**config.mk**
```make
export PLATFORM = ihp-sg13g2
export DESIGN_NAME = perm_write_pipe
export DESIGN_NICKNAME = d
export VERILOG_FILES = /design/src/rtl/perm_pkg.sv /design/src/rtl/perm_rot.sv /design/src/rtl/perm_write_pipe.sv
export SDC_FILE = /design/constraint.sdc
export NUM_CORES = 2
export LEC_CHECK = 0
export ABC_AREA = 1
export BUFFER_PORTS_ARGS = -buffer_cell sg13g2_buf_2
export CAP_MARGIN = 20
export CELL_PAD_IN_SITES_DETAIL_PLACEMENT = 1
export CELL_PAD_IN_SITES_GLOBAL_PLACEMENT = 1
export CORE_MARGIN = 20
export CORE_UTILIZATION = 44
export CTS_BUF_LIST = sg13g2_buf_16
export DETAILED_ROUTE_END_ITERATION = 6
export PLACE_DENSITY_LB_ADDON = 0.1
export SYNTH_ARGS = -nofsm -noshare
export SYNTH_HDL_FRONTEND = slang
export SYNTH_SLANG_ARGS = --single-unit
```
**constraint.sdc**
```tcl
create_clock -name CLK -period 1.5 [get_ports CLK]
set_input_delay 0.45 -clock CLK [delete_from_list [all_inputs] [get_ports CLK]]
set_output_delay 0.45 -clock CLK [all_outputs]
set_load 0.02 [all_outputs]
```
**src/rtl/perm_pkg.sv**
```systemverilog
// Shared constants, rotation-amount type and lane-slicing helper for the
// write-side permutation pipeline.
package perm_pkg;

  localparam int unsigned LANES_DEF = 8;
  localparam int unsigned DW_DEF    = 64;
  localparam int unsigned RW_DEF    = $clog2(LANES_DEF);

  typedef logic [RW_DEF-1:0] rot_amt_t;

  // Bit offset of lane `lane` in a packed vector of `dw`-bit lanes.
  function automatic int unsigned lane_lsb(input int unsigned lane, input int unsigned dw);
    return lane * dw;
  endfunction

endpackage

```
**src/rtl/perm_rot.sv**
```systemverilog
// Combinational cyclic lane rotator: q lane i takes d lane (i - r) mod LANES.
module perm_rot
  import perm_pkg::*;
#(
  parameter int unsigned LANES = LANES_DEF,
  parameter int unsigned DW    = DW_DEF,
  parameter int unsigned RW    = $clog2(LANES)
) (
  input  logic [LANES*DW-1:0] d_i,
  input  logic [RW-1:0]       r_i,
  output logic [LANES*DW-1:0] q_o
);

  // LANES is a power of two, so RW-bit subtraction wraps modulo LANES.
  for (genvar i = 0; i < LANES; i++) begin : g_lane
    logic [RW-1:0] src;
    assign src = RW'(i) - r_i;
    assign q_o[lane_lsb(i, DW) +: DW] = d_i[lane_lsb(32'(src), DW) +: DW];
  end

endmodule

```
**src/rtl/perm_write_pipe.sv**
```systemverilog
// Two-stage valid/ready pipeline: bank select then lane rotation for bank writes.
// Define PERM_WRITE_AUTO_ROT_EN to enable the auto-rotation counter.
module perm_write_pipe
  import perm_pkg::*;
#(
  parameter int unsigned LANES = LANES_DEF,
  parameter int unsigned DW    = DW_DEF,
  parameter int unsigned RW    = $clog2(LANES)
) (
  input  logic                CLK,
  input  logic                RSTN,
  input  logic                IN_VALID,
  output logic                IN_READY,
  input  logic                SEL_EXTN,
  input  logic [RW-1:0]       SEL_PERM,
  input  logic                AUTO_MODE,
  input  logic [RW-1:0]       ROT_STEP,
  input  logic                CNT_CLR,
  input  logic [LANES*DW-1:0] D_EXTN,
  input  logic [LANES*DW-1:0] D_HRMF,
  output logic                OUT_VALID,
  input  logic                OUT_READY,
  output logic [LANES*DW-1:0] Q,
  output logic [RW-1:0]       ROT_CNT
);

  localparam int unsigned BW = LANES * DW;

  logic          v1_q, v1_d, v2_q, v2_d;
  logic [BW-1:0] s1_data_q, s1_data_d;
  logic [RW-1:0] s1_rot_q, s1_rot_d;
  logic [BW-1:0] q_q, q_d, rot_out;
  logic [RW-1:0] rot_sel;
  logic          adv1, adv2, accept;

  assign adv2     = ~v2_q | OUT_READY;
  assign adv1     = ~v1_q | adv2;
  assign accept   = IN_VALID & adv1;
  assign IN_READY = adv1;

`ifdef PERM_WRITE_AUTO_ROT_EN
  logic [RW-1:0] cnt_q, cnt_d;

  // Clear wins over increment; the accepted beat still sees the pre-clear count.
  always_comb begin
    cnt_d = cnt_q;
    if (CNT_CLR) begin
      cnt_d = '0;
    end else if (accept && AUTO_MODE) begin
      cnt_d = cnt_q + ROT_STEP;
    end
  end

  always_ff @(posedge CLK or negedge RSTN) begin
    if (!RSTN) begin
      cnt_q <= '0;
    end else begin
      cnt_q <= cnt_d;
    end
  end

  assign rot_sel = AUTO_MODE ? cnt_q : SEL_PERM;
  assign ROT_CNT = cnt_q;
`else
  logic unused_auto;
  assign unused_auto = ^{AUTO_MODE, ROT_STEP, CNT_CLR};
  assign rot_sel     = SEL_PERM;
  assign ROT_CNT     = '0;
`endif

  // Stage 1: bank select and rotation amount capture.
  always_comb begin
    v1_d      = v1_q;
    s1_data_d = s1_data_q;
    s1_rot_d  = s1_rot_q;
    if (adv1) begin
      v1_d = accept;
      if (accept) begin
        s1_data_d = SEL_EXTN ? D_HRMF : D_EXTN;
        s1_rot_d  = rot_sel;
      end
    end
  end

  perm_rot #(
    .LANES (LANES),
    .DW    (DW),
    .RW    (RW)
  ) u_rot (
    .d_i (s1_data_q),
    .r_i (s1_rot_q),
    .q_o (rot_out)
  );

  // Stage 2: rotated result; data held through bubbles and stalls.
  always_comb begin
    v2_d = v2_q;
    q_d  = q_q;
    if (adv2) begin
      v2_d = v1_q;
      if (v1_q) begin
        q_d = rot_out;
      end
    end
  end

  always_ff @(posedge CLK or negedge RSTN) begin
    if (!RSTN) begin
      v1_q      <= 1'b0;
      v2_q      <= 1'b0;
      s1_data_q <= '0;
      s1_rot_q  <= '0;
      q_q       <= '0;
    end else begin
      v1_q      <= v1_d;
      v2_q      <= v2_d;
      s1_data_q <= s1_data_d;
      s1_rot_q  <= s1_rot_d;
      q_q       <= q_d;
    end
  end

  assign OUT_VALID = v2_q;
  assign Q         = q_q;

endmodule

```
==> reports/results.tsv <==
metric	value	unit
crit_top_cell	nand2_1	
cp_data_arrival_time	1.74	ns
dr_wl_metal4	14400	um
ctsHoldBuffers	0	
cp.required	1.80	ns
cts_tree	built	
pre_cts_ws	-0.529	ns
core_region_area	283000	um^2
worstPathMaxFanout	8	
slowest_stage	dfrbpq_2	
instances_no_fill	11728	
cts.sinks	1029	
worst_pin_slew	0.325	ns
drv_fanout	1	
finalNetCount	12765	
grt.overflow.total	0	
io_pins	1554	
grt_pass1_wl	595000	um
clk_latency	0.43	ns
drt-wirelength-per-cell	35.9	um
viasPerCell	6.09	
synthCells	8946	
cts_root_buf	buf_16	
num_rows	140	
num_vias	71390	
drt_iter0_drc	4060	
clk_pin_slew	0.03	ns
gp_congestion	0.619	
startpoint	s1_rot_q[0]	
violations	fanout limit	
start_util	44.5	%
taps	0	
wl_metal2	210000	um
ir_worst_vdd	52.5	mV
drt_drc_violations_left	0	
cp-start-kind	flip-flop	
ys_ff_latch	1029	
maxSlewViolCount	0	
dr_wl_metal3	196000	um
fmax	695	MHz
drtAntennaViolNets	0	
path_buf_inv	4	
synth_area_per_cell	14.1	um^2
cp_top_family	simple AND/OR/NAND/NOR gates	
drt-total-wl	421000	um
leakage	7.94	uW
synthesis.area	126000	um^2
worstSetupPathType	flip-flop to flip-flop	
max_cap_violations	0	
reg2reg_slack	0.06	ns
clk_path_buf_depth	4	
n_antenna_cell	0	
finalSetupViolCount	0	
r2r_start	s1_rot_q[0]	
cp.depth	10	
grt_pass1_vias	73740	
die_area	331000	um^2
max_stage_delay	0.22	ns
io_buffers	1545	
finalWorstSetupSlack	0.0616	ns
n_fill_cell	20253	
endpoint_kind	flip-flop	
antenna_found_initial	2	
timing.final.hold_violations	0	
clock_skew	0.0145	ns
hpwl	358000	um
rsz0062_at_grt	yes	
crit_chain	buf_8 -> buf_4 -> buf_1 -> buf_2 -> nand2_1 -> nand2_1 -> nand2_2 -> nand3_1 -> nand3_1 -> nand2_1	
syn_to_final_growth	22.4	%
r2r_end	Q[446]	
drt_pre_antenna_iters	5	
ys_warn_count	1	
die_h	575	um
powerDensity	766	nW/um^2
placedCellCount	11533	
cts_made_buffers	178	
relSlewSlack	87.0	%
setup.worst_path.end	Q[446]	
globalRouteTotalUtil	15.7	%
synth_cell_types	24	
setup_tns	0	ns
die_x	575	um
yosysSeqAreaShare	40.0	%
r2r_cells	10	
finalCritPeriodShare	95.9	%
drive_gt1_share	31.5	%
status	finished with violations	
htreeDepth	5	
worst_hold_path_type	input pin to flip-flop	
fin_crit	1.44	ns
grt_max_degree	17	
## Yosys cell counts (all sizes together)
master | number | area share (%)
a21o | 1 | 0.010
a21oi | 4 | 0.033
buf | 721 | 11
dfrbpq | 1029 | 40
inv | 7 | 0.075
nand2 | 4099 | 27
nand2b | 512 | 3.7
nand3 | 1537 | 11
nor2 | 4 | 0.026
o21ai | 1024 | 7.4
tielo | 1 | 0.0058
xnor2 | 5 | 0.058
xor2 | 2 | 0.023
## cells in the final DEF (no fill, tap or decap), types with 4 or more instances in the layout
| cell type | Yosys | routed |
|---|---|---|
| buf_16 | 105 | 209 |
| dfrbpq_1 | 1029 | 1024 |
| o21ai_1 | 1024 | 1024 |
| buf_4 | 110 | 156 |
| xnor2_1 | 5 | 5 |
| inv_4 | 2 | 4 |
| nand2b_1 | 512 | 512 |
| nand2_1 | 3039 | 3039 |
| nand3_1 | 1537 | 1537 |
| buf_2 | 150 | 2011 |
| dfrbpq_2 | 0 | 5 |
| buf_1 | 139 | 885 |
| buf_8 | 217 | 239 |
| nand2_2 | 1060 | 1060 |
## state kept, by name (all words and copies together), names as in the netlist
name,cells
v1_q,1
s1_rot_q,3
s1_data_q,512
Q,512
OUT_VALID,1
## cells by family after synthesis
| kind of cell | synth area share (%) |
|---|---|
| compound gates | 7.41 |
| flops | 40.0 |
| buf+inv | 11.1 |
| simple gates | 41.4 |
| other cells | 0.00576 |
| xor+xnor | 0.0806 |
## per-layer routing
metal   vias to the layer above  share of wire, %  GRT usage (%)
Metal5                        -              0.14         0.0540
Metal4                       27               3.4          0.592
Metal3                     1689                47           26.6
Metal2                    34077                50           36.4
Metal1                    35597                 -              -
## timing repair
item	CTS	global route
endpoints found under the setup margin	284	229
gates resized for setup	18	63
setup buffers	7	10
endpoints found under the hold margin	0	0
pin swaps	7	23
## power breakdown
group / internal [uW] / switching (uW)
logic: 15000 / 24800
clock network: 17400 / 9080
registers: 48000 / 3910
total: 80400 / 37800
## through the flow
step	total power [uW]	util (%)	hold WS, ns	instance area (um^2)
floorplan	75500	-	0.275	126000
global placement	89700	51.4	0.281	145000
detailed placement	91200	51.4	0.285	146000
CTS	118000	54.3	0.0933	154000
global route	123000	54.5	0.104	154000
finish	118000	54.5	0.241	154000
## cell type report
| class | instances | area [um^2] | share of cell area [%] |
|---|---|---|---|
| tie cells | 3 | 21.8 | 0.0141 |
| flip-flops and latches | 1029 | 50400 | 32.7 |
| repair buffers | 3321 | 33900 | 22.0 |
| inverters | 7 | 98.0 | 0.0635 |
| multi-input cells | 7188 | 61700 | 40.0 |
| clock inverters | 1 | 10.9 | 0.00706 |
| clock buffers | 179 | 8120 | 5.26 |
## worst min-delay path, stage by stage
cell     delay [ns]
buf_2          0.06
o21ai_1        0.08
o21ai_1        0.05
## worst min-delay path by stage
stage / startpoint / slack [ns] / cells past startpoint / end
floorplan: v1_q / 0.28 / 1 / OUT_VALID
global placement: v1_q / 0.28 / 1 / OUT_VALID
detailed placement: Q[338] / 0.28 / 2 / Q[338]
CTS: D_EXTN[87] / 0.09 / 3 / s1_data_q[87]
global route: D_EXTN[474] / 0.10 / 3 / s1_data_q[474]
finish: D_EXTN[87] / 0.24 / 3 / s1_data_q[87]
(Power assumes the default switching activity.)
